This run uses the ASAP7 PDK with modified .lib files. The gates' delay, capacitance and power values were changed, so the results differ from those of the original ASAP7. The other PDK files (.lef, .gds, wire RC) are unchanged.

`src/rtl/nand_seq_pkg.sv`:
```
// Shared types and op-word layout for the NAND sequencer.
package nand_seq_pkg;

  localparam int NUM_REGS_DEF = 16;
  localparam int NUM_OPS_DEF  = 32;
  localparam int NUM_IN_DEF   = 4;
  localparam int NUM_OUT_DEF  = 4;
  localparam int IDX_W_DEF    = $clog2(NUM_REGS_DEF);
  localparam int PC_W_DEF     = $clog2(NUM_OPS_DEF);

  typedef enum logic [1:0] {
    S_IDLE,
    S_LOAD,
    S_EXEC,
    S_DONE
  } state_e;

  // Op word is {dst, src_b, src_a} with src_a in the LSBs.
  function automatic int op_src_a_lsb(input int idx_w);
    return 0;
  endfunction

  function automatic int op_src_b_lsb(input int idx_w);
    return idx_w;
  endfunction

  function automatic int op_dst_lsb(input int idx_w);
    return 2 * idx_w;
  endfunction

  localparam int OP_SRC_A_LSB = op_src_a_lsb(IDX_W_DEF);
  localparam int OP_SRC_B_LSB = op_src_b_lsb(IDX_W_DEF);
  localparam int OP_DST_LSB   = op_dst_lsb(IDX_W_DEF);

endpackage

```
`src/rtl/nand_seq_ctrl_if.sv`:
```
// Program-load / run / result bundle between a host and nand_seq_ctrl.
interface nand_seq_ctrl_if #(
  parameter int IDX_W   = 4,
  parameter int PC_W    = 5,
  parameter int NUM_IN  = 4,
  parameter int NUM_OUT = 4
);
  logic                 prog_we;
  logic [PC_W-1:0]      prog_addr;
  logic [3*IDX_W-1:0]   prog_data;
  logic [PC_W:0]        prog_len;
  logic                 start;
  logic [NUM_IN-1:0]    in_bits;
  logic                 busy;
  logic                 done;
  logic [NUM_OUT-1:0]   out_bits;
  logic                 prog_err;

  modport master (
    output prog_we, prog_addr, prog_data, prog_len, start, in_bits,
    input  busy, done, out_bits, prog_err
  );

  modport slave (
    input  prog_we, prog_addr, prog_data, prog_len, start, in_bits,
    output busy, done, out_bits, prog_err
  );
endinterface

```
`src/rtl/nand_seq_ctrl_cell.sv`:
```
// The single shared two-input NAND cell used as the sequencer datapath.
module nand_cell (
  input  logic A,
  input  logic B,
  output logic Y
);
  assign Y = ~(A & B);
endmodule

```
`src/rtl/nand_seq_ctrl.sv`:
```
// Sequential evaluator of a stored NAND-only program over a bit register file.
// Optional macro NAND_SEQ_STEP_EN adds a `step` input gating op execution in EXEC.
module nand_seq_ctrl
  import nand_seq_pkg::*;
#(
  parameter int NUM_REGS = NUM_REGS_DEF,
  parameter int NUM_OPS  = NUM_OPS_DEF,
  parameter int NUM_IN   = NUM_IN_DEF,
  parameter int NUM_OUT  = NUM_OUT_DEF
) (
  input  logic clk,
  input  logic rst,
`ifdef NAND_SEQ_STEP_EN
  input  logic step,
`endif
  nand_seq_ctrl_if.slave bus
);

  localparam int IDX_W     = $clog2(NUM_REGS);
  localparam int PC_W      = $clog2(NUM_OPS);
  localparam int OP_W      = 3 * IDX_W;
  localparam int SRC_A_LSB = op_src_a_lsb(IDX_W);
  localparam int SRC_B_LSB = op_src_b_lsb(IDX_W);
  localparam int DST_LSB   = op_dst_lsb(IDX_W);

  localparam logic [PC_W-1:0] PC_ONE  = PC_W'(1);
  localparam logic [PC_W:0]   LEN_ONE = (PC_W+1)'(1);
  localparam logic [PC_W:0]   LEN_MAX = (PC_W+1)'(NUM_OPS);

  state_e                state_q, state_d;
  logic [PC_W-1:0]       pc_q, pc_d;
  logic [PC_W:0]         len_q, len_d;
  logic [NUM_IN-1:0]     in_q, in_d;
  logic [NUM_REGS-1:0]   regs_q, regs_d;
  logic [NUM_OUT-1:0]    out_q, out_d;
  logic                  done_q, done_d;
  logic                  err_q, err_d;

  logic [OP_W-1:0]       prog_mem [NUM_OPS];
  logic [OP_W-1:0]       op_q;
  logic                  prog_wr_en;

  logic [NUM_REGS-1:0]   load_vec;
  logic [IDX_W-1:0]      op_src_a, op_src_b, op_dst;
  logic                  nand_y;
  logic                  exec_en;
  logic                  last_op;

  generate
    for (genvar gi = 0; gi < NUM_REGS; gi++) begin : g_load
      if (gi < NUM_IN) begin : g_in
        assign load_vec[gi] = in_q[gi];
      end else begin : g_zero
        assign load_vec[gi] = 1'b0;
      end
    end
  endgenerate

  assign op_src_a = op_q[SRC_A_LSB +: IDX_W];
  assign op_src_b = op_q[SRC_B_LSB +: IDX_W];
  assign op_dst   = op_q[DST_LSB   +: IDX_W];

  nand_cell u_nand (
    .A (regs_q[op_src_a]),
    .B (regs_q[op_src_b]),
    .Y (nand_y)
  );

`ifdef NAND_SEQ_STEP_EN
  assign exec_en = step;
`else
  assign exec_en = 1'b1;
`endif

  assign last_op = ({1'b0, pc_q} == (len_q - LEN_ONE));

  always_comb begin
    state_d    = state_q;
    pc_d       = pc_q;
    len_d      = len_q;
    in_d       = in_q;
    regs_d     = regs_q;
    out_d      = out_q;
    done_d     = 1'b0;
    err_d      = err_q;
    prog_wr_en = 1'b0;
    case (state_q)
      S_IDLE: begin
        prog_wr_en = bus.prog_we;
        if (bus.start) begin
          state_d = S_LOAD;
          len_d   = (bus.prog_len > LEN_MAX) ? LEN_MAX : bus.prog_len;
          in_d    = bus.in_bits;
          err_d   = 1'b0;
        end
      end
      S_LOAD: begin
        regs_d  = load_vec;
        pc_d    = '0;
        state_d = (len_q == '0) ? S_DONE : S_EXEC;
      end
      S_EXEC: begin
        if (exec_en) begin
          regs_d[op_dst] = nand_y;
          if (last_op) begin
            state_d = S_DONE;
          end else begin
            pc_d = pc_q + PC_ONE;
          end
        end
      end
      S_DONE: begin
        out_d   = regs_q[NUM_REGS-NUM_OUT +: NUM_OUT];
        done_d  = 1'b1;
        state_d = S_IDLE;
      end
      default: state_d = S_IDLE;
    endcase
    if (bus.prog_we && (state_q != S_IDLE)) begin
      err_d = 1'b1;
    end
  end

  always_ff @(posedge clk) begin
    if (rst) begin
      state_q <= S_IDLE;
      pc_q    <= '0;
      len_q   <= '0;
      in_q    <= '0;
      regs_q  <= '0;
      out_q   <= '0;
      done_q  <= 1'b0;
      err_q   <= 1'b0;
    end else begin
      state_q <= state_d;
      pc_q    <= pc_d;
      len_q   <= len_d;
      in_q    <= in_d;
      regs_q  <= regs_d;
      out_q   <= out_d;
      done_q  <= done_d;
      err_q   <= err_d;
    end
  end

  // Registered read addressed by pc_d, so op_q always holds the op at pc_q.
  always_ff @(posedge clk) begin
    if (prog_wr_en) begin
      prog_mem[bus.prog_addr] <= bus.prog_data;
    end
    op_q <= prog_mem[pc_d];
  end

  assign bus.busy     = (state_q != S_IDLE);
  assign bus.done     = done_q;
  assign bus.out_bits = out_q;
  assign bus.prog_err = err_q;

endmodule

```
`src/flat_wrapper.sv`:
```
// flat-port wrapper written by rule: the top's interface ports become plain ports
module nand_seq_ctrl_flat import nand_seq_pkg::*;
#(
  parameter int NUM_REGS = NUM_REGS_DEF,
  parameter int NUM_OPS  = NUM_OPS_DEF,
  parameter int NUM_IN   = NUM_IN_DEF,
  parameter int NUM_OUT  = NUM_OUT_DEF
)
  (clk, rst, bus_prog_we, bus_prog_addr, bus_prog_data, bus_prog_len, bus_start, bus_in_bits, bus_busy, bus_done, bus_out_bits, bus_prog_err);
  nand_seq_ctrl_if #(.IDX_W(4), .PC_W(5), .NUM_IN(NUM_IN), .NUM_OUT(NUM_OUT)) bus_i ();
  input  logic clk;
  input  logic rst;
  input wire logic [$bits(bus_i.prog_we)-1:0] bus_prog_we;
  input wire logic [$bits(bus_i.prog_addr)-1:0] bus_prog_addr;
  input wire logic [$bits(bus_i.prog_data)-1:0] bus_prog_data;
  input wire logic [$bits(bus_i.prog_len)-1:0] bus_prog_len;
  input wire logic [$bits(bus_i.start)-1:0] bus_start;
  input wire logic [$bits(bus_i.in_bits)-1:0] bus_in_bits;
  output wire logic [$bits(bus_i.busy)-1:0] bus_busy;
  output wire logic [$bits(bus_i.done)-1:0] bus_done;
  output wire logic [$bits(bus_i.out_bits)-1:0] bus_out_bits;
  output wire logic [$bits(bus_i.prog_err)-1:0] bus_prog_err;
  assign bus_i.prog_we = bus_prog_we;
  assign bus_i.prog_addr = bus_prog_addr;
  assign bus_i.prog_data = bus_prog_data;
  assign bus_i.prog_len = bus_prog_len;
  assign bus_i.start = bus_start;
  assign bus_i.in_bits = bus_in_bits;
  assign bus_busy = bus_i.busy;
  assign bus_done = bus_i.done;
  assign bus_out_bits = bus_i.out_bits;
  assign bus_prog_err = bus_i.prog_err;
  nand_seq_ctrl #(.NUM_REGS(NUM_REGS), .NUM_OPS(NUM_OPS), .NUM_IN(NUM_IN), .NUM_OUT(NUM_OUT)) u_core (.clk(clk), .rst(rst), .bus(bus_i));
endmodule
```
`config.mk`:
```
export PLATFORM = asap7
export DESIGN_NAME = nand_seq_ctrl_flat
export DESIGN_NICKNAME = d
export VERILOG_FILES = /design/src/rtl/nand_seq_pkg.sv /design/src/rtl/nand_seq_ctrl_if.sv /design/src/rtl/nand_seq_ctrl_cell.sv /design/src/rtl/nand_seq_ctrl.sv /design/src/flat_wrapper.sv
export SDC_FILE = /design/constraint.sdc
export NUM_CORES = 1
export LEC_CHECK = 0
export ABC_AREA = 1
export BUFFER_PORTS_ARGS = -buffer_cell BUFx2_ASAP7_75t_R
export CAP_MARGIN = 10
export CORE_UTILIZATION = 50
export CORNER = TC
export DETAILED_ROUTE_END_ITERATION = 12
export PLACE_DENSITY_LB_ADDON = 0.12
export SYNTH_ARGS = -nofsm -noshare
export SYNTH_HDL_FRONTEND = slang
export SYNTH_HIERARCHICAL = 1
export SYNTH_MINIMUM_KEEP_SIZE = 0
export SYNTH_SLANG_ARGS = --single-unit
export TC_NLDM_LIB_FILES = /design/modified/asap7sc7p5t_AO_RVT_TT_nldm_211120.lib /design/modified/asap7sc7p5t_INVBUF_RVT_TT_nldm_220122.lib /design/modified/asap7sc7p5t_OA_RVT_TT_nldm_211120.lib /design/modified/asap7sc7p5t_SIMPLE_RVT_TT_nldm_211120.lib /design/modified/asap7sc7p5t_SEQ_RVT_TT_nldm_220123.lib
```
`constraint.sdc`:
```
# times in ps, capacitances in fF
create_clock -name clk -period 270 [get_ports clk]
set_input_delay 40.5 -clock clk [delete_from_list [all_inputs] [get_ports clk]]
set_output_delay 40.5 -clock clk [all_outputs]
set_load 2 [all_outputs]
```
`asap7_excerpts/config.mk`:
```
# Excerpt of asap7/config.mk
# The design's config.mk overrides what is set with ?=.
export DONT_USE_CELLS          = *x1p*_ASAP7* *xp*_ASAP7*
export DONT_USE_CELLS          += SDF* ICG*
export MIN_ROUTING_LAYER       ?= M2
export MIN_CLK_ROUTING_LAYER   ?= M4
export MAX_ROUTING_LAYER       ?= M7
```
`asap7_excerpts/tech.lef`:
```
# Excerpt of asap7/lef/asap7_tech_1x_201209.lef
LAYER M1
  TYPE ROUTING ;
  DIRECTION VERTICAL ;
  PITCH 0.036 ;
  WIDTH 0.018 ;
END M1
LAYER M2
  TYPE ROUTING ;
  DIRECTION HORIZONTAL ;
  WIDTH 0.018 ;
  PITCH 0.045 0.036 ;
END M2
LAYER M3
  TYPE ROUTING ;
  DIRECTION VERTICAL ;
  PITCH 0.036 ;
  WIDTH 0.018 ;
END M3
LAYER M4
  TYPE ROUTING ;
  DIRECTION HORIZONTAL ;
  PITCH 0.048 ;
  WIDTH 0.024 ;
END M4
LAYER M5
  TYPE ROUTING ;
  DIRECTION VERTICAL ;
  PITCH 0.048 ;
  WIDTH 0.024 ;
END M5
LAYER M6
  TYPE ROUTING ;
  DIRECTION HORIZONTAL ;
  PITCH 0.064 ;
  WIDTH 0.032 ;
END M6
LAYER M7
  TYPE ROUTING ;
  DIRECTION VERTICAL ;
  PITCH 0.064 ;
  WIDTH 0.032 ;
  TYPE ROUTING ;
  DIRECTION VERTICAL ;
END M7
# Excerpt of asap7/lef/asap7sc7p5t_28_R_1x_220121a.lef
SITE asap7sc7p5t
  CLASS CORE ;
  SIZE 0.054 BY 0.270 ;
END asap7sc7p5t
```
`asap7_excerpts/setRC.tcl`:
```
# Excerpt of asap7/setRC.tcl
# kohm/um and fF/um, for estimates until the routed wires are extracted.
set_layer_rc -layer M2 -resistance 4.62311E-02 -capacitance 1.84542E-01
set_layer_rc -layer M3 -resistance 3.63251E-02 -capacitance 1.53955E-01
set_layer_rc -layer M4 -resistance 2.03083E-02 -capacitance 1.89434E-01
set_layer_rc -layer M5 -resistance 1.93005E-02 -capacitance 1.71593E-01
set_layer_rc -layer M6 -resistance 1.18619E-02 -capacitance 1.76146E-01
set_layer_rc -layer M7 -resistance 1.25311E-02 -capacitance 1.47030E-01
set_wire_rc -signal -resistance 3.23151E-02 -capacitance 1.73323E-01
set_wire_rc -clock -resistance 5.13971E-02 -capacitance 1.44549E-01
```
`asap7_excerpts/modified/cells.lib`:
```
/* modified .lib: these are not the original PDK's values */
/* An excerpt, not the whole library; the values are the modified ones that the flow read. It holds,
   for a selection of cell families, the type with the most instances after synthesis of run 1. Some
   cells of the worst setup path after synthesis of run 1 are included. Some of that path's arcs
   have their delay table, with only the index points near the path's slews and loads. Of an arc's
   conditions, only those that set its delay on the path are kept. Further tables are examples, with
   their first few index points only. All files have the units and conditions of the first. Other
   cells, attributes and tables are omitted. */
/* /design/modified/asap7sc7p5t_AO_RVT_TT_nldm_211120.lib (modified) */
library (asap7sc7p5t_AO_RVT_TT_nldm_211120) {
  delay_model : table_lookup;
  capacitive_load_unit (1,ff);
  leakage_power_unit : "1pW";
  time_unit : "1ps";
  voltage_unit : "1V";
  input_threshold_pct_fall : 50;
  input_threshold_pct_rise : 50;
  nom_voltage : 0.7;
  output_threshold_pct_fall : 50;
  output_threshold_pct_rise : 50;
  slew_lower_threshold_pct_fall : 10;
  slew_lower_threshold_pct_rise : 10;
  slew_upper_threshold_pct_fall : 90;
  slew_upper_threshold_pct_rise : 90;
  lu_table_template (delay_template_7x7_x1) {
    variable_1 : input_net_transition;
    variable_2 : total_output_net_capacitance;
  }
  power_lut_template (power_template_7x7_x1) {
    variable_1 : input_transition_time;
    variable_2 : total_output_net_capacitance;
  }
  cell (AO21x1_ASAP7_75t_R) {
    area : 0.08748;
    leakage_power () {
      value : 154.093;
    }
    pin (Y) {
      direction : output;
      function : "(A1 * A2) + (B)";
      max_capacitance : 46.08;
      timing () {
        related_pin : "A1";
        timing_sense : positive_unate;
        timing_type : combinational;
        cell_rise (delay_template_7x7_x1) {
          index_1 ("5, 10");
          index_2 ("0.72, 1.44");
          values ( \
            "16.8285, 20.1315", \
            "17.9467, 21.2481" \
          );
        }
      }
      internal_power () {
        related_pin : "B";
        when : "(!A1 * !A2)";
        rise_power (power_template_7x7_x1) {
          index_1 ("5, 10");
          index_2 ("0.72, 1.44");
          values ( \
            "0.0838898, 0.0872546", \
            "0.080437, 0.0836117" \
          );
        }
      }
    }
    pin (A1) {
      direction : input;
      capacitance : 0.505983;
      rise_capacitance : 0.505983;
      fall_capacitance : 0.498206;
    }
    pin (A2) {
      direction : input;
      capacitance : 0.518718;
      rise_capacitance : 0.518718;
      fall_capacitance : 0.518345;
    }
    pin (B) {
      direction : input;
      capacitance : 0.519371;
      rise_capacitance : 0.513704;
      fall_capacitance : 0.519371;
    }
  }
}
/* /design/modified/asap7sc7p5t_INVBUF_RVT_TT_nldm_220122.lib (modified) */
library (asap7sc7p5t_INVBUF_RVT_TT_nldm_211120) {
  lu_table_template (delay_template_7x7_x1) {
    variable_1 : input_net_transition;
    variable_2 : total_output_net_capacitance;
  }
  cell (BUFx2_ASAP7_75t_R) {
    area : 0.0729;
    leakage_power () {
      value : 178.718;
    }
    pin (Y) {
      direction : output;
      function : "A";
      max_capacitance : 92.16;
    }
    pin (A) {
      direction : input;
      capacitance : 0.464823;
      rise_capacitance : 0.464823;
      fall_capacitance : 0.46478;
    }
  }
  cell (BUFx3_ASAP7_75t_R) {
    area : 0.08748;
    pin (Y) {
      direction : output;
      function : "A";
      max_capacitance : 92.16;
      timing () {
        related_pin : "A";
        timing_sense : positive_unate;
        timing_type : combinational;
        cell_rise (delay_template_7x7_x1) {
          index_1 ("10, 20, 40");
          index_2 ("5.76, 11.52, 23.04");
          values ( \
            "23.2474, 30.9745, 46.0287", \
            "26.4218, 34.066, 49.1257", \
            "31.6829, 39.4234, 54.4671" \
          );
        }
      }
    }
    pin (A) {
      direction : input;
      capacitance : 0.547743;
      rise_capacitance : 0.547743;
      fall_capacitance : 0.547722;
    }
  }
  cell (INVx1_ASAP7_75t_R) {
    area : 0.04374;
    leakage_power () {
      value : 53.7167;
    }
    pin (Y) {
      direction : output;
      function : "!A";
      max_capacitance : 46.08;
      timing () {
        related_pin : "A";
        timing_sense : negative_unate;
        timing_type : combinational;
        cell_fall (delay_template_7x7_x1) {
          index_1 ("10, 20");
          index_2 ("0.72, 1.44");
          values ( \
            "4.16503, 5.48618", \
            "5.45729, 7.22212" \
          );
        }
      }
    }
    pin (A) {
      direction : input;
      capacitance : 0.508341;
      rise_capacitance : 0.508341;
      fall_capacitance : 0.508111;
    }
  }
}
/* /design/modified/asap7sc7p5t_OA_RVT_TT_nldm_211120.lib (modified) */
library (asap7sc7p5t_OA_RVT_TT_nldm_211120) {
  lu_table_template (delay_template_7x7_x1) {
    variable_1 : input_net_transition;
    variable_2 : total_output_net_capacitance;
  }
  cell (OA21x2_ASAP7_75t_R) {
    area : 0.10206;
    leakage_power () {
      value : 256.064;
    }
    pin (Y) {
      direction : output;
      function : "(A1 * B) + (A2 * B)";
      max_capacitance : 92.16;
      timing () {
        related_pin : "A1";
        timing_sense : positive_unate;
        timing_type : combinational;
        cell_rise (delay_template_7x7_x1) {
          index_1 ("5, 10");
          index_2 ("1.44, 2.88");
          values ( \
            "21.2452, 24.9598", \
            "22.7771, 26.4892" \
          );
        }
      }
    }
    pin (A1) {
      direction : input;
      capacitance : 0.54359;
      rise_capacitance : 0.536202;
      fall_capacitance : 0.54359;
    }
    pin (A2) {
      direction : input;
      capacitance : 0.573193;
      rise_capacitance : 0.572246;
      fall_capacitance : 0.573193;
    }
    pin (B) {
      direction : input;
      capacitance : 0.561201;
      rise_capacitance : 0.561201;
      fall_capacitance : 0.553809;
    }
  }
}
/* /design/modified/asap7sc7p5t_SIMPLE_RVT_TT_nldm_211120.lib (modified) */
library (asap7sc7p5t_SIMPLE_RVT_TT_nldm_211120) {
  lu_table_template (delay_template_7x7_x1) {
    variable_1 : input_net_transition;
    variable_2 : total_output_net_capacitance;
  }
  power_lut_template (power_template_7x7_x1) {
    variable_1 : input_transition_time;
    variable_2 : total_output_net_capacitance;
  }
  cell (AND2x2_ASAP7_75t_R) {
    area : 0.08748;
    pin (Y) {
      direction : output;
      function : "(A * B)";
      max_capacitance : 92.16;
      timing () {
        related_pin : "B";
        timing_sense : positive_unate;
        timing_type : combinational;
        cell_fall (delay_template_7x7_x1) {
          index_1 ("10, 20, 40, 80");
          index_2 ("1.44, 2.88, 5.76");
          values ( \
            "14.9025, 17.1428, 20.9552", \
            "17.5482, 19.774, 23.5969", \
            "22.1995, 24.5025, 28.3136", \
            "28.7508, 31.2043, 35.2354" \
          );
        }
      }
    }
    pin (A) {
      direction : input;
      capacitance : 0.468826;
      rise_capacitance : 0.468826;
      fall_capacitance : 0.456;
    }
    pin (B) {
      direction : input;
      capacitance : 0.510532;
      rise_capacitance : 0.510244;
      fall_capacitance : 0.510532;
    }
  }
  cell (AND3x1_ASAP7_75t_R) {
    area : 0.08748;
    leakage_power () {
      value : 96.7296;
    }
    pin (Y) {
      direction : output;
      function : "(A * B * C)";
      max_capacitance : 46.08;
    }
    pin (A) {
      direction : input;
      capacitance : 0.572062;
      rise_capacitance : 0.571429;
      fall_capacitance : 0.572062;
    }
    pin (B) {
      direction : input;
      capacitance : 0.536425;
      rise_capacitance : 0.536425;
      fall_capacitance : 0.524868;
    }
    pin (C) {
      direction : input;
      capacitance : 0.535721;
      rise_capacitance : 0.535721;
      fall_capacitance : 0.523099;
    }
  }
  cell (NAND2x1_ASAP7_75t_R) {
    area : 0.08748;
    leakage_power () {
      value : 104.008;
    }
    pin (Y) {
      direction : output;
      function : "(!A) + (!B)";
      max_capacitance : 46.08;
      timing () {
        related_pin : "A";
        timing_sense : negative_unate;
        timing_type : combinational;
        cell_rise (delay_template_7x7_x1) {
          index_1 ("20, 40");
          index_2 ("0.72, 1.44");
          values ( \
            "13.8606, 16.504", \
            "18.7717, 22.2819" \
          );
        }
      }
    }
    pin (A) {
      direction : input;
      capacitance : 1.109;
      rise_capacitance : 1.109;
      fall_capacitance : 1.06845;
    }
    pin (B) {
      direction : input;
      capacitance : 1.10917;
      rise_capacitance : 1.1075;
      fall_capacitance : 1.10917;
    }
  }
  cell (NOR2x1_ASAP7_75t_R) {
    area : 0.08748;
    leakage_power () {
      value : 117.35;
    }
    pin (Y) {
      direction : output;
      function : "(!A * !B)";
      max_capacitance : 46.08;
      internal_power () {
        related_pin : "B";
        rise_power (power_template_7x7_x1) {
          index_1 ("5, 10, 20");
          index_2 ("0.72, 1.44");
          values ( \
            "0.312471, 0.318595", \
            "0.302565, 0.311987", \
            "0.295762, 0.300784" \
          );
        }
      }
    }
    pin (A) {
      direction : input;
      capacitance : 0.89121;
      rise_capacitance : 0.857731;
      fall_capacitance : 0.89121;
    }
    pin (B) {
      direction : input;
      capacitance : 0.90529;
      rise_capacitance : 0.90529;
      fall_capacitance : 0.903092;
    }
  }
  cell (NOR3x1_ASAP7_75t_R) {
    area : 0.16038;
    pin (Y) {
      direction : output;
      function : "(!A * !B * !C)";
      max_capacitance : 46.08;
      timing () {
        related_pin : "C";
        timing_sense : negative_unate;
        timing_type : combinational;
        cell_fall (delay_template_7x7_x1) {
          index_1 ("20, 40, 80");
          index_2 ("0.72, 1.44, 2.88");
          values ( \
            "12.3093, 14.219, 17.8146", \
            "16.5921, 18.9363, 23.0297", \
            "22.6186, 25.8156, 31.1607" \
          );
        }
      }
    }
    pin (A) {
      direction : input;
      capacitance : 1.1711;
      rise_capacitance : 1.1711;
      fall_capacitance : 1.16836;
    }
    pin (B) {
      direction : input;
      capacitance : 1.13761;
      rise_capacitance : 1.092;
      fall_capacitance : 1.13761;
    }
    pin (C) {
      direction : input;
      capacitance : 1.09933;
      rise_capacitance : 1.04891;
      fall_capacitance : 1.09933;
    }
  }
  cell (OR3x1_ASAP7_75t_R) {
    area : 0.08748;
    leakage_power () {
      value : 138.301;
    }
    pin (Y) {
      direction : output;
      function : "(A) + (B) + (C)";
      max_capacitance : 46.08;
      timing () {
        related_pin : "A";
        timing_sense : positive_unate;
        timing_type : combinational;
        cell_rise (delay_template_7x7_x1) {
          index_1 ("5, 10");
          index_2 ("0.72, 1.44, 2.88");
          values ( \
            "8.38196, 10.3099, 13.9738", \
            "9.43765, 11.362, 15.0317" \
          );
        }
      }
    }
    pin (A) {
      direction : input;
      capacitance : 0.556018;
      rise_capacitance : 0.556018;
      fall_capacitance : 0.554047;
    }
    pin (B) {
      direction : input;
      capacitance : 0.519878;
      rise_capacitance : 0.509238;
      fall_capacitance : 0.519878;
    }
    pin (C) {
      direction : input;
      capacitance : 0.520147;
      rise_capacitance : 0.508515;
      fall_capacitance : 0.520147;
    }
  }
  cell (XOR2x2_ASAP7_75t_R) {
    area : 0.16038;
    leakage_power () {
      value : 330.227;
    }
    pin (Y) {
      direction : output;
      function : "(A * !B) + (!A * B)";
      max_capacitance : 92.16;
      timing () {
        related_pin : "A";
        timing_sense : negative_unate;
        timing_type : combinational;
        when : "B";
        cell_fall (delay_template_7x7_x1) {
          index_1 ("5, 10");
          index_2 ("1.44, 2.88");
          values ( \
            "15.9547, 17.7833", \
            "16.9114, 18.7445" \
          );
        }
      }
    }
    pin (A) {
      direction : input;
      capacitance : 0.893212;
      rise_capacitance : 0.813973;
      fall_capacitance : 0.893212;
    }
    pin (B) {
      direction : input;
      capacitance : 0.94287;
      rise_capacitance : 0.94287;
      fall_capacitance : 0.935407;
    }
  }
}
/* /design/modified/asap7sc7p5t_SEQ_RVT_TT_nldm_220123.lib (modified) */
library (asap7sc7p5t_SEQ_RVT_TT_nldm_220123) {
  lu_table_template (delay_template_7x7) {
    variable_1 : input_net_transition;
    variable_2 : total_output_net_capacitance;
  }
  power_lut_template (passive_power_template_7x1) {
    variable_1 : input_transition_time;
  }
  cell (DFFHQNx1_ASAP7_75t_R) {
    area : 0.2916;
    leakage_power () {
      value : 383.661;
    }
    pin (QN) {
      direction : output;
      function : "IQN";
      max_capacitance : 46.08;
      timing () {
        related_pin : "CLK";
        timing_sense : non_unate;
        timing_type : rising_edge;
        cell_fall (delay_template_7x7) {
          index_1 ("5, 10, 20");
          index_2 ("2.88, 5.76, 11.52");
          values ( \
            "38.9036, 47.105, 60.7218", \
            "40.0508, 48.2525, 61.866", \
            "42.2098, 50.4135, 64.0317" \
          );
        }
      }
    }
    pin (CLK) {
      direction : input;
      capacitance : 0.484231;
      rise_capacitance : 0.483956;
      fall_capacitance : 0.484231;
      internal_power () {
        when : "(!D * !QN)";
        fall_power (passive_power_template_7x1) {
          index_1 ("5, 10");
          values ( \
            "0.820587, 0.815679" \
          );
        }
      }
    }
    pin (D) {
      direction : input;
      capacitance : 0.569998;
      rise_capacitance : 0.569998;
      fall_capacitance : 0.56682;
    }
    ff (IQN,IQNN) {
      clocked_on : "CLK";
      next_state : "!D";
    }
  }
}
```
# results with the modified .lib
[Yosys cells after proc, flatten, opt, wreduce, memory -nomap -nowiden]
Memories as Yosys holds them, arrays and structs flattened. A register that Yosys moved wholly into a read port is not among the register bits.
Index checks and enable logic that the tools add are counted.
Storage, ports and cells
  logic and storage cells: 57
  memory bits (writable): 384
  input bits: 31
  memories kept: 1
  output and inout port bits: 7
  register bits: 39
Memory list
  u_core.prog_mem: depth 32, bits a word 12, read ports 1, clocked after memory_dff 1, write ports 1, RTL line nand_seq_ctrl.sv:39  | logic [OP_W-1:0] prog_mem [NUM_OPS];
Cells by class
  reduce and logical (&&, ||, !) cells: 11
  equality and inequality tests: 6
  magnitude comparators: 5
  multiplexer cells: 22
  $add $sub $neg: 2
  bitwise gates (word level): 2
Operators with widths (count)
  $pmux 16 s2: 1
  $bwmux 16: 1
  $lt 4x5->1 const B: 3
  $mux 1: 11
  $pmux 5 s2: 1
  $bmux 1 s4: 2
  $pmux 2 s4: 1
  $reduce_bool 2->1: 4
  $eq 5x6->1: 1
  $gt 6x6->1 const B: 1
  $logic_not 6->1: 1
  $mux 6: 1
  $reduce_and 2->1: 3
  $sub 6x1->6 const B: 1
  $add 5x1->5 const B: 1
  $mux 5: 1
  $demux 1 s4: 1
  $eq 2x2->1 const B: 2
  $ge 4x1->1 const B: 1
  $mux 2: 2
  $eq 2x1->1 const B: 1
  $logic_and 1x1->1: 2
  $logic_not 2->1: 1
  $ne 2x1->1 const B: 1
  other kinds (3): 3

[Depth between registers and ports, before layout]
Gate-level depths: netlist of run 1.
  depth in word-level cells: 6
  depth in mapped cells: 18

[Modules after synthesis]
The synthesis of run 1 kept the hierarchy.
Modules (own cells, without submodules)
  nand_seq_ctrl: seq. area each 126.846 µm², area an instance 359.178 µm², instances 1, cells an instance 2873
  nand_cell: seq. area each 0.000 µm², area an instance 0.146 µm², instances 1, cells an instance 1

[Least setup slack after synthesis of run 1]
Ideal clock, no wire load.
  path type: reg-to-reg
  start point: register u_core.len_q[2]
  end point: register u_core.op_q[10], read port of u_core.prog_mem
  stages on the path, launching flop included: 17
  data arrival time: 291.4 ps
  library setup time: 12.3 ps
  period minus slack after synthesis: 303.7 ps
  path buffers: 2
  path slack: -33.7 ps
  path through: DFFHQNx1 > NAND2x1 > NOR2x1 > XOR2x2 > XOR2x2 > NOR2x1 > INVx1 > NOR2x1 > NOR3x1 > AND2x2 > NOR2x1 > BUFx3 > BUFx3 > NOR3x1 > NOR3x1 > NOR3x1 > NOR2x1
On the way
  word-level cells in the longest chain between the ends: 4
Ends and longest elaborated chain
  start, declared: RTL line nand_seq_ctrl.sv:32  | logic [PC_W:0] len_q, len_d;
  start signal, assigned: RTL line nand_seq_ctrl.sv:137  | len_q <= len_d;
  $sub 6x1->6: RTL line nand_seq_ctrl.sv:75  | assign last_op = ({1'b0, pc_q} == (len_q - LEN_ONE));
  $eq 5x6->1: RTL line nand_seq_ctrl.sv:75
  $mux 5: RTL line nand_seq_ctrl.sv:105  | if (last_op) begin
  $pmux 5 s2: RTL line nand_seq_ctrl.sv:87  | case (state_q)
  end, declared: RTL line nand_seq_ctrl.sv:40  | logic [OP_W-1:0] op_q;
No other way between the ends.
A chain may end at the register's enable or synchronous reset.

[Worst setup path after layout of run 1]
  start point: register u_core.len_q[2]
  end point: register u_core.op_q[4], read port of u_core.prog_mem
The elaborated chain is that of the path after synthesis.

[The excerpt's cells in the synthesized netlist of run 1]
Cells by type
  NOR2x1: count 647, area of all instances 56.600 µm²
  NOR3x1: count 530, area of all instances 85.001 µm²
  INVx1: count 451, area of all instances 19.727 µm²
  DFFHQNx1: count 435, area of all instances 126.846 µm²
  AO21x1: count 404, area of all instances 35.342 µm²
  BUFx2: count 197, area of all instances 14.361 µm²
  AND3x1: count 43, area of all instances 3.762 µm²
  OA21x2: count 34, area of all instances 3.470 µm²
  AND2x2: count 31, area of all instances 2.712 µm²
  BUFx3: count 27, area of all instances 2.362 µm²
  OR3x1: count 8, area of all instances 0.700 µm²
  XOR2x2: count 7, area of all instances 1.123 µm²
  NAND2x1: count 4, area of all instances 0.350 µm²
  other types (17): count 56, area of all instances 6.969 µm²
  all cells: count 2874, area of all instances 359.324 µm²

[Worst setup path after synthesis of run 1, arc by arc]
Ideal clock, no wire load.
Launch
  path type: reg-to-reg
  clock arrival at the launching flip-flop: 0.0 ps
Arc by arc
  DFFHQNx1: timing arc CLK to QN, transitions rise to fall, input slew 0.0 ps, output load 3.04 fF, cell delay 38.2 ps, arrival at the output 38.2 ps
  NAND2x1: timing arc A to Y, transitions fall to rise, input slew 23.7 ps, output load 1.41 fF, cell delay 17.5 ps, arrival at the output 55.7 ps
  NOR2x1: timing arc B to Y, transitions rise to fall, input slew 19.4 ps, output load 1.47 fF, cell delay 10.8 ps, arrival at the output 66.4 ps
  XOR2x2: timing arc A to Y, transitions fall to rise, input slew 12.6 ps, output load 0.81 fF, cell delay 20.1 ps, arrival at the output 86.6 ps
  XOR2x2: timing arc A to Y, transitions rise to fall, input slew 6.1 ps, output load 0.90 fF, cell delay 15.5 ps, arrival at the output 102.1 ps
  NOR2x1: timing arc B to Y, transitions fall to rise, input slew 6.2 ps, output load 1.51 fF, cell delay 8.6 ps, arrival at the output 110.7 ps
  INVx1: timing arc A to Y, transitions rise to fall, input slew 12.8 ps, output load 0.90 fF, cell delay 4.9 ps, arrival at the output 115.6 ps
  NOR2x1: timing arc B to Y, transitions fall to rise, input slew 5.2 ps, output load 3.54 fF, cell delay 14.2 ps, arrival at the output 129.8 ps
  NOR3x1: timing arc A to Y, transitions rise to fall, input slew 25.3 ps, output load 3.83 fF, cell delay 19.0 ps, arrival at the output 148.8 ps
  AND2x2: timing arc B to Y, transitions fall to fall, input slew 26.3 ps, output load 1.92 fF, cell delay 19.8 ps, arrival at the output 168.5 ps
  NOR2x1: timing arc A to Y, transitions fall to rise, input slew 8.4 ps, output load 1.99 fF, cell delay 11.4 ps, arrival at the output 179.9 ps
  BUFx3: timing arc A to Y, transitions rise to rise, input slew 16.6 ps, output load 9.49 fF, cell delay 30.3 ps, arrival at the output 210.2 ps
  BUFx3: timing arc A to Y, transitions rise to rise, input slew 31.1 ps, output load 10.58 fF, cell delay 35.8 ps, arrival at the output 246.0 ps
  NOR3x1: timing arc C to Y, transitions rise to fall, input slew 34.4 ps, output load 1.17 fF, cell delay 16.8 ps, arrival at the output 262.8 ps
  NOR3x1: timing arc A to Y, transitions fall to rise, input slew 16.9 ps, output load 1.09 fF, cell delay 10.2 ps, arrival at the output 272.9 ps
  NOR3x1: timing arc B to Y, transitions rise to fall, input slew 14.8 ps, output load 0.90 fF, cell delay 10.5 ps, arrival at the output 283.4 ps
  NOR2x1: timing arc B to Y, transitions fall to rise, input slew 17.8 ps, output load 0.57 fF, cell delay 8.0 ps, arrival at the output 291.4 ps
End of the path
  data arrival time: 291.4 ps
  data required time: 257.7 ps
  path slack: -33.7 ps

# results with the modified .lib
==> flow_summary.json, run 1 <==
{
  "status": "finished, violations left",
  "failed_checks": "setup timing",
  "synth-xor-area-share": 0.00357,
  "synth_compound_area_frac": 0.122,
  "ys_seq_elements": 435,
  "synth_adder_area_share": 0,
  "critPathKind": "register to register",
  "die_area_um2": 830,
  "crit_top_cell": "NOR3x1",
  "power_density_nw_per_um2": 24100,
  "avgSynthCellArea_um2": 0.125,
  "setup_violations": 13,
  "synth_ff_type": "DFFHQNx1",
  "hold_class": "input pin to register",
  "grt_pass1_wl_mm": 11.4,
  "drt_wl_total_mm": 7.53,
  "syn-instance-count": 2874,
  "period_share": 1.20,
  "dp_cells": 3099,
  "hold_viol": 0,
  "area_growth_pct": 8.63,
  "dp_hpwl_mm": 5.24,
  "ys_types": 30,
  "fp.dieH_um": 28.8,
  "clockBufferDepth": 3,
  "dpl_cell_area_um2": 373,
  "worst_setup_path_end_kind": "register",
  "cts_sinks": 435,
  "critPathTopFamily": "simple AND/OR/NAND/NOR gates",
  "drt_iter0_drc": 392,
  "relSlewSlack": 0.481,
  "synth_comb_area_leader": "simple AND/OR/NAND/NOR gates",
  "p_sw_frac": 0.272,
  "grt_util_all_layers": 0.107,
  "reg2reg_slack_ps": -53,
  "final_cell_mix": "NOR2x1, NOR3x1, INVx1",
  "seq_area_frac_synth": 0.353,
  "synth-warning-count": 34,
  "min_period_ps": 323,
  "drc": 0,
  "gp_congestion": 0.569,
  "wl_per_cell_um": 2.36,
  "final_util": 0.552,
  "drive_gt1_frac": 0.137,
  "cp_max_fo": 11,
  "critPathSlowestCell": "DFFHQNx1",
  "cts_tree": "done",
  "path_clk_slew_ps": 16,
  "design.portCount": 38,
  "crit_chain": "BUFx3, XOR2x2, XOR2x2, NOR2x1, NAND2x1, NOR2x2, NOR3x2, NOR2x2, BUFx12f, BUFx6f, AND2x2, NOR3x1, NOR3x1, NOR3x1, NOR3x1, NOR2x1",
  "initial_core_util": 0.508,
  "finalPower_mw": 9.41,
  "fp.coreArea_um2": 707,
  "synth_nets": 2905,
  "p_clk_frac": 0.186,
  "critPathBufInv": 3,
  "ant_nets": 0,
  "cp-start-kind": "register",
  "final_area_um2": 390,
  "insertion_delay_ps": 96,
  "grt_remaining_overflow": 0,
  "hold_slack_ps": 7.70,
  "tightest_slew_ps": 166,
  "layout_commonest_cell": "NOR2x1",
  "first_pass_iters": 4,
  "netlist_area_um2": 359,
  "critPathArrivalTime_ps": 404,
  "grt_max_degree": 33,
  "grt_pass1_vias": 20260,
  "instances_no_fill": 3186,
  "cts_root_buf": "BUFx8",
  "rows": 98,
  "cts-htree-levels": 1,
  "timing.final.ws_setup_ps": -52.8,
  "io_buffers": 37,
  "fmax_mhz": 3100,
  "dpl_worst_slack_ps": -66.7,
  "synthArstFlopShare": 0,
  "synthSimpleGateAreaFrac": 0.418,
  "seqPwrFrac": 0.487,
  "rsz0062_at_grt": "true",
  "combPwrFrac": 0.327,
  "irDropWorstVdd_mv": 11.1,
  "cpPeakStageDelay_ps": 42,
  "route.vias.total": 22339,
  "die_width_um": 28.8,
  "fin_skew_ps": 10.3,
  "switchingPower_mw": 2.57,
  "internal-power_mw": 6.85,
  "cap_violations": 0,
  "slew_violations": 0,
  "insertedDiodeCount": 0,
  "power.leakage_nw": 454,
  "nets": 2950,
  "cp.required_ps": 351,
  "setup_tns_ps": -602,
  "cts_buffers": 28,
  "routed_via_density": 7.01
}
## power by group through the flow
stage	clock network (mW)	registers [mW]	logic (mW)
after floorplan	0	4.60	2.71
after global placement	0	4.67	2.99
after detailed placement	0	4.68	3.00
after CTS	1.76	4.59	3.06
after global routing	1.81	4.62	3.22
final	1.75	4.59	3.08
## tightest hold or removal path: stages
cell and delay, ps:
BUFx2 15, BUFx2 16, BUFx2 17, OA21x2 22
## state kept, by name, summed over array words and instances (netlist names)
register	cells
u_core/bus.done	1
u_core/bus.out_bits	4
u_core/bus.prog_err	1
u_core/in_q	4
u_core/len_q	6
u_core/op_q	12
u_core/pc_q	5
u_core/prog_mem	384
u_core/regs_q	16
u_core/state_q	2
## final timing paths
path,from,end,depth (start not counted)
max reg2reg,u_core/len_q[2],u_core/op_q[4],16
max,u_core/len_q[2],u_core/op_q[4],16
min,bus_in_bits[0],u_core/in_q[0],4
min reg2reg,u_core/bus.out_bits[1],u_core/bus.out_bits[1],2
## Yosys cell counts, drive strengths merged (2+ instances only)
master  count  area share
AND2       31      0.0075
AO32        7      0.0023
AO22        4      0.0015
NAND2       5      0.0014
XOR2        7      0.0031
INV       453       0.055
BUF       230       0.048
AND3       43       0.010
AO21      404       0.098
NOR2      650        0.16
OAI21       4      0.0013
OA21       34      0.0097
OR3         8      0.0019
NOR3      531        0.24
AO221       2     0.00081
AOI21       5      0.0016
DFFHQN    435        0.35
OA211      16      0.0052
## final cells by class
class | instances | area (um^2)
multi-input cells | 1756 | 196
clock inverters | 17 | 1.97
inverters | 453 | 19.9
flip-flops and latches | 435 | 127
fillers | 3597 | 317
clock buffers | 34 | 9.37
well taps | 246 | 7.17
repair buffers | 245 | 29.2
## repair_timing
action	4_1_cts	5_1_grt
endpoints found under the hold margin	23	0
hold buffers	33	0
setup buffers	2	1
setup endpoints to repair	26	25
gates resized for setup	42	7
cloned	0	0
pin swaps	1	0
## logic make-up after synthesis
logic type,count (synthesis)
buf+inv,683
compound gates,478
simple gates,1270
flops,435
xor+xnor,8
## metal layers
| metal | GRT usage | up-vias | wire (um) |
|---|---|---|---|
| M7 | 0 | - | 0 |
| M3 | 0.218 | 744 | 3610 |
| M2 | 0.275 | 12362 | 3410 |
| M6 | 0 | 0 | 0 |
| M5 | 0.0118 | 0 | 103 |
| M4 | 0.0149 | 84 | 409 |
| M1 | - | 9149 | - |
No activity file was read; power rests on OpenSTA's default activity.
==> run 2, diff against run 1 <==
--- a/config.mk
+++ b/config.mk
@@ -18,3 +18,4 @@
 export SYNTH_MINIMUM_KEEP_SIZE = 0
 export SYNTH_SLANG_ARGS = --single-unit
 export TC_NLDM_LIB_FILES = /design/modified/asap7sc7p5t_AO_RVT_TT_nldm_211120.lib /design/modified/asap7sc7p5t_INVBUF_RVT_TT_nldm_220122.lib /design/modified/asap7sc7p5t_OA_RVT_TT_nldm_211120.lib /design/modified/asap7sc7p5t_SIMPLE_RVT_TT_nldm_211120.lib /design/modified/asap7sc7p5t_SEQ_RVT_TT_nldm_220123.lib
+export TNS_END_PERCENT = 50
==> constraint.sdc (replaced) <==
# times in ps, capacitances in fF
create_clock -name clk -period 410 [get_ports clk]
set_input_delay 61.5 -clock clk [delete_from_list [all_inputs] [get_ports clk]]
set_output_delay 61.5 -clock clk [all_outputs]
set_load 2 [all_outputs]
# results with the modified .lib
==> run 2 against run 1 <==
Effect of this change: the flow now finishes without violations; non-clock buffer count decreased by 148; total power down 36%; largest power group unchanged; sequential share of layout area is 1.9 points higher; global-route usage fell by 0.14 points; highest routed layer unchanged; routed wire length fell by 1.4%; worst setup slack better by 73 ps.
==> flow_summary.json, run 2 (synthesized netlist as in run 1, its figures left out) <==
{
  "status": "finished clean",
  "hold_slack_ps": 9.91,
  "power_density_nw_per_um2": 16300,
  "reg.largest.list": "u_core/prog_mem: 384 flops, u_core/regs_q: 16 flops, u_core/op_q: 12 flops",
  "cp.required_ps": 490,
  "clockBufferDepth": 3,
  "cts-htree-levels": 1,
  "startpoint": "u_core/len_q[1]",
  "area_growth_pct": 2.74,
  "regMostFlops": "u_core/prog_mem",
  "rsz0062_at_grt": "false",
  "tightest_slew_ps": 209,
  "hold_class": "input pin to register",
  "min_period_ps": 390,
  "ant_nets": 0,
  "grt_remaining_overflow": 0,
  "route.vias.total": 21929,
  "postCtsHoldBufs": 12,
  "cp_max_fo": 55,
  "r2r-start": "u_core/len_q[1]",
  "drc": 0,
  "io_buffers": 37,
  "power.leakage_nw": 393,
  "dp_hpwl_mm": 4.77,
  "drt_iter0_drc": 454,
  "cts.repair.resized": 0,
  "gp_congestion": 0.582,
  "rows": 98,
  "drive_gt1_frac": 0.0871,
  "final_cell_mix": "NOR2x1, NOR3x1, INVx1",
  "critPathArrivalTime_ps": 470,
  "fin_skew_ps": 10.3,
  "insertion_delay_ps": 96,
  "nets": 2803,
  "cts_sinks": 435,
  "largest_reg_flops": 384,
  "first_pass_iters": 5,
  "drt_wl_total_mm": 7.42,
  "cts_setup_buffers": 0,
  "grt_pass1_wl_mm": 11.2,
  "path_clk_slew_ps": 16,
  "cp-start-kind": "register",
  "fp.dieH_um": 28.8,
  "cts_buffers": 29,
  "layout_commonest_cell": "NOR2x1",
  "p_sw_frac": 0.273,
  "grt_util_all_layers": 0.106,
  "irDropWorstVdd_mv": 8.46,
  "min_from": "bus_prog_len[3]",
  "cts_tree": "done",
  "hold_viol": 0,
  "routed_via_density": 7.22,
  "p_clk_frac": 0.190,
  "cts_root_buf": "BUFx8",
  "die_area_um2": 830,
  "setup_violations": 0,
  "relSlewSlack": 0.346,
  "cap_violations": 0,
  "fmax_mhz": 2560,
  "dr_wl_m4_um": 417,
  "insertedDiodeCount": 0,
  "initial_core_util": 0.508,
  "die_width_um": 28.8,
  "period_share": 0.951,
  "fp.coreArea_um2": 707,
  "combPwrFrac": 0.309,
  "grt_pass1_vias": 20250,
  "worst_setup_path_end_kind": "register",
  "wl_m2_mm": 3.28,
  "design.portCount": 38,
  "slew_violations": 0,
  "dr_wl_m3_mm": 3.56,
  "critPathKind": "register to register",
  "grt_max_degree": 56,
  "internal-power_mw": 4.38,
  "wl_per_cell_um": 2.44,
  "setup_tns_ps": 0,
  "switchingPower_mw": 1.64,
  "seqPwrFrac": 0.501,
  "fillers": 3610
}
## run 2: cell types whose count changed in the layout (fill, tap and decap cells not counted), moves of 4 or more
cell,change
BUFx6f,-73
BUFx3,-27
BUFx2,-21
BUFx12f,-16
BUFx4f,-10
INVx4,-5
NOR2x1,+4
NOR2x2,-4
## run 2: layout make-up
class / instances / area [um^2] / share of cell area
Clock buffer: 34 / 9.37 / 0.0254
Clock inverter: 16 / 1.60 / 0.00434
Inverter: 453 / 19.8 / 0.0537
Multi-Input combinational cell: 1756 / 195 / 0.529
Sequential cell: 435 / 127 / 0.344
Tap cell: 246 / 7.17 / 0.0194
Timing Repair Buffer: 97 / 9.11 / 0.0247
## run 2: final timing paths
path / slack, ps / cells after the start / end
worst max-delay path: 20 / 15 / u_core/op_q[5]
worst min register to register: 45 / 2 / u_core/bus.out_bits[3]
worst min-delay path: 10 / 3 / u_core/len_q[3]
worst max register to register: 20 / 15 / u_core/op_q[5]
## run 2: routing by layer
| metal | share of wire | track usage | up-vias |
|---|---|---|---|
| M3 | 0.48 | 0.218 | 818 |
| M2 | 0.44 | 0.264 | 12159 |
| M1 | - | - | 8856 |
| M4 | 0.056 | 0.0149 | 96 |
| M5 | 0.022 | 0.0166 | 0 |
| M7 | 0 | 0 | - |
| M6 | 0 | 0 | 0 |
## run 2: power groups by stage
| stage | logic (mW) | registers (mW) | clock network, mW |
|---|---|---|---|
| final | 1.86 | 3.02 | 1.14 |
| after global routing | 1.95 | 3.04 | 1.19 |
| after CTS | 1.86 | 3.02 | 1.15 |
| after detailed placement | 1.85 | 3.08 | 0 |
| after global placement | 1.84 | 3.08 | 0 |
| after floorplan | 1.73 | 3.03 | 0 |
## run 2: worst max-delay path, cell delays in order (launching register included)
cell,delay [ps]
DFFHQNx1,44
NAND2x1,17
NOR2x1,12
XOR2x2,17
XOR2x2,19
NOR2x1,9
INVx1,6
NOR2x1,13
NOR3x2,21
BUFx6f,41
NOR3x1,33
NOR3x1,14
NOR3x1,16
NOR3x1,21
NOR3x1,17
NOR2x1,11
## run 2: per-stage QoR
step                setup slack [ps]  area (um^2)  power, mW  cells  utilization
floorplan                        106          359       4.76   2874            -
global placement                47.1          357       4.92   2975        0.505
detailed placement              43.5          357       4.93   2975        0.505
CTS                             33.9          369       6.04   3037        0.522
global route                    15.9          369       6.19   3037        0.522
finish                          20.1          369       6.03   3037        0.522
==> run 3, diff against run 2 <==
--- a/config.mk
+++ b/config.mk
@@ -8,10 +8,11 @@
 export ABC_AREA = 1
 export BUFFER_PORTS_ARGS = -buffer_cell BUFx2_ASAP7_75t_R
 export CAP_MARGIN = 10
-export CORE_UTILIZATION = 50
+export CORE_UTILIZATION = 40
 export CORNER = TC
 export DETAILED_ROUTE_END_ITERATION = 12
 export PLACE_DENSITY_LB_ADDON = 0.12
+export REMOVE_ABC_BUFFERS = 1
 export SYNTH_ARGS = -nofsm -noshare
 export SYNTH_HDL_FRONTEND = slang
 export SYNTH_HIERARCHICAL = 1
# results with the modified .lib
==> run 3 against run 2 <==
Effect of this change: total power grew 1.4%; worst hold slack got worse by 0.85 ps; sequential cell count is the same; combinational power grew 2%; fmax is 5.6% higher; clock skew rose by 1.1 ps; first-iteration DRC count shrank 38%; global-route usage down 1.4 points; worst setup slack improved by 21 ps; largest power group unchanged.
==> flow_summary.json, run 3 (synthesized netlist as in run 1, its figures left out) <==
{
  "grt_pass1_wl_mm": 11.9,
  "cts_setup_buffers": 0,
  "cts.repair.resized": 0,
  "cp-endpoint": "u_core/op_q[7]",
  "min_from": "bus_prog_len[3]",
  "wl_per_cell_um": 2.63,
  "period_share": 0.900,
  "grt_remaining_overflow": 0,
  "ant_nets": 0,
  "cts_sinks": 435,
  "final_util": 0.417,
  "tightest_slew_ps": 179,
  "cap_violations": 0,
  "relSlewSlack": 0.441,
  "r2r-start": "u_core/len_q[2]",
  "cts_root_buf": "BUFx8",
  "fmax_mhz": 2710,
  "hold_class": "input pin to register",
  "grt_max_degree": 41,
  "rsz0062_at_grt": "false",
  "fp.dieH_um": 32.0,
  "fin_skew_ps": 11.4,
  "drive_gt1_frac": 0.0880,
  "final_cell_mix": "NOR2x1, NOR3x1, INVx1",
  "dp_hpwl_mm": 5.38,
  "die_width_um": 32.0,
  "drt_wl_total_mm": 8.06,
  "timing.rr.end": "u_core/op_q[7]",
  "critPathKind": "register to register",
  "postCtsHoldBufs": 12,
  "setup_tns_ps": 0,
  "clockBufferDepth": 3,
  "worst_setup_path_end_kind": "register",
  "regMostFlops": "u_core/prog_mem",
  "grt_util_all_layers": 0.0923,
  "cts_tree": "done",
  "routed_via_density": 7.13,
  "insertion_delay_ps": 98,
  "reg2reg_slack_ps": 41,
  "initial_core_util": 0.404,
  "route.vias.total": 21901,
  "startpoint": "u_core/len_q[2]",
  "cp_max_fo": 22,
  "status": "finished clean",
  "hold_viol": 0,
  "fp.coreArea_um2": 889,
  "drt_iter0_drc": 281,
  "insertedDiodeCount": 0,
  "reg.largest.list": "u_core/prog_mem: 384 flops, u_core/regs_q: 16 flops, u_core/op_q: 12 flops",
  "nets": 2804,
  "gp_congestion": 0.591,
  "cp-start-kind": "register",
  "cts_buffers": 30,
  "largest_reg_flops": 384,
  "irDropWorstVdd_mv": 6.58,
  "power_density_nw_per_um2": 16500,
  "area_growth_pct": 3.14,
  "first_pass_iters": 4,
  "setup_violations": 0,
  "grt_pass1_vias": 19940,
  "cts-htree-levels": 1,
  "critPathArrivalTime_ps": 459,
  "min_period_ps": 369,
  "design.portCount": 38,
  "path_clk_slew_ps": 16,
  "drc": 0,
  "rows": 110,
  "die_area_um2": 1020,
  "slew_violations": 0,
  "layout_commonest_cell": "NOR2x1",
  "cp.required_ps": 500,
  "worst-r2r-cell-count": 17,
  "io_buffers": 37,
  "power.leakage_nw": 395
}
[run 3: cell count changes in the layout (fill, tap and decap cells not counted), sizes merged]
cell,delta
INV,+3
BUF,+1
CKINVDC,-1
[run 3: cell type report]
cell class	instances	area, um^2
multi-input combinational	1756	195
timing repair buffer	97	9.35
clock buffer	35	9.91
sequential	435	127
fill	4287	518
inverter	453	19.8
clock inverter	18	1.40
tap	276	8.05
[run 3: power by group]
group	switching (mW)	internal (mW)	total (mW)
sequential	0.262	2.76	3.02
combinational	0.948	0.954	1.90
clock	0.476	0.713	1.19
[run 3: routing by layer]
metal	global-route usage	vias to the layer above	part of all wire	routed length, um
M7	0	-	0	0
M3	0.201	742	0.51	4090
M1	-	8860	-	-
M6	0	0	0	0
M4	0.00871	78	0.042	338
M5	0.0134	0	0.017	141
M2	0.221	12221	0.43	3490
[run 3: per-stage QoR]
step	setup slack (ps)	std cells	hold WS (ps)	instance area, um^2	power (mW)
2_1_floorplan	-568	2644	44.8	342	4.76
5_1_grt	26.4	3070	0.412	371	6.27
3_5_place_dp	52.5	3005	46.4	358	4.98
4_1_cts	42.9	3070	2.55	371	6.14
3_3_place_gp	52.9	3005	47.1	358	4.98
6_report	40.9	3070	9.06	371	6.11
[run 3: worst min path at each step]
| stage | to | slack, ps | cells after the start |
|---|---|---|---|
| finish | u_core/len_q[3] | 9 | 3 |
| CTS | u_core/len_q[2] | 3 | 3 |
| global route | u_core/len_q[4] | 0.4 | 3 |
| global placement | u_core/bus.out_bits[1] | 47 | 2 |
| floorplan | u_core/len_q[5] | 45 | 1 |
| detailed placement | u_core/bus.out_bits[2] | 46 | 2 |
[run 3: worst max-delay path, cell delays in order, from the launching register on]
cell	delay, ps
DFFHQNx1	43
NAND2x1	19
NOR2x1	12
XOR2x2	21
XOR2x2	16
NOR2x1	9
INVx1	5
NOR2x1	15
NOR3x2	25
NOR2x1	18
NOR2x2	15
INVx2	24
BUFx6f	42
NOR3x1	19
NOR3x1	18
NOR3x1	16
NOR3x1	14
NOR2x1	7
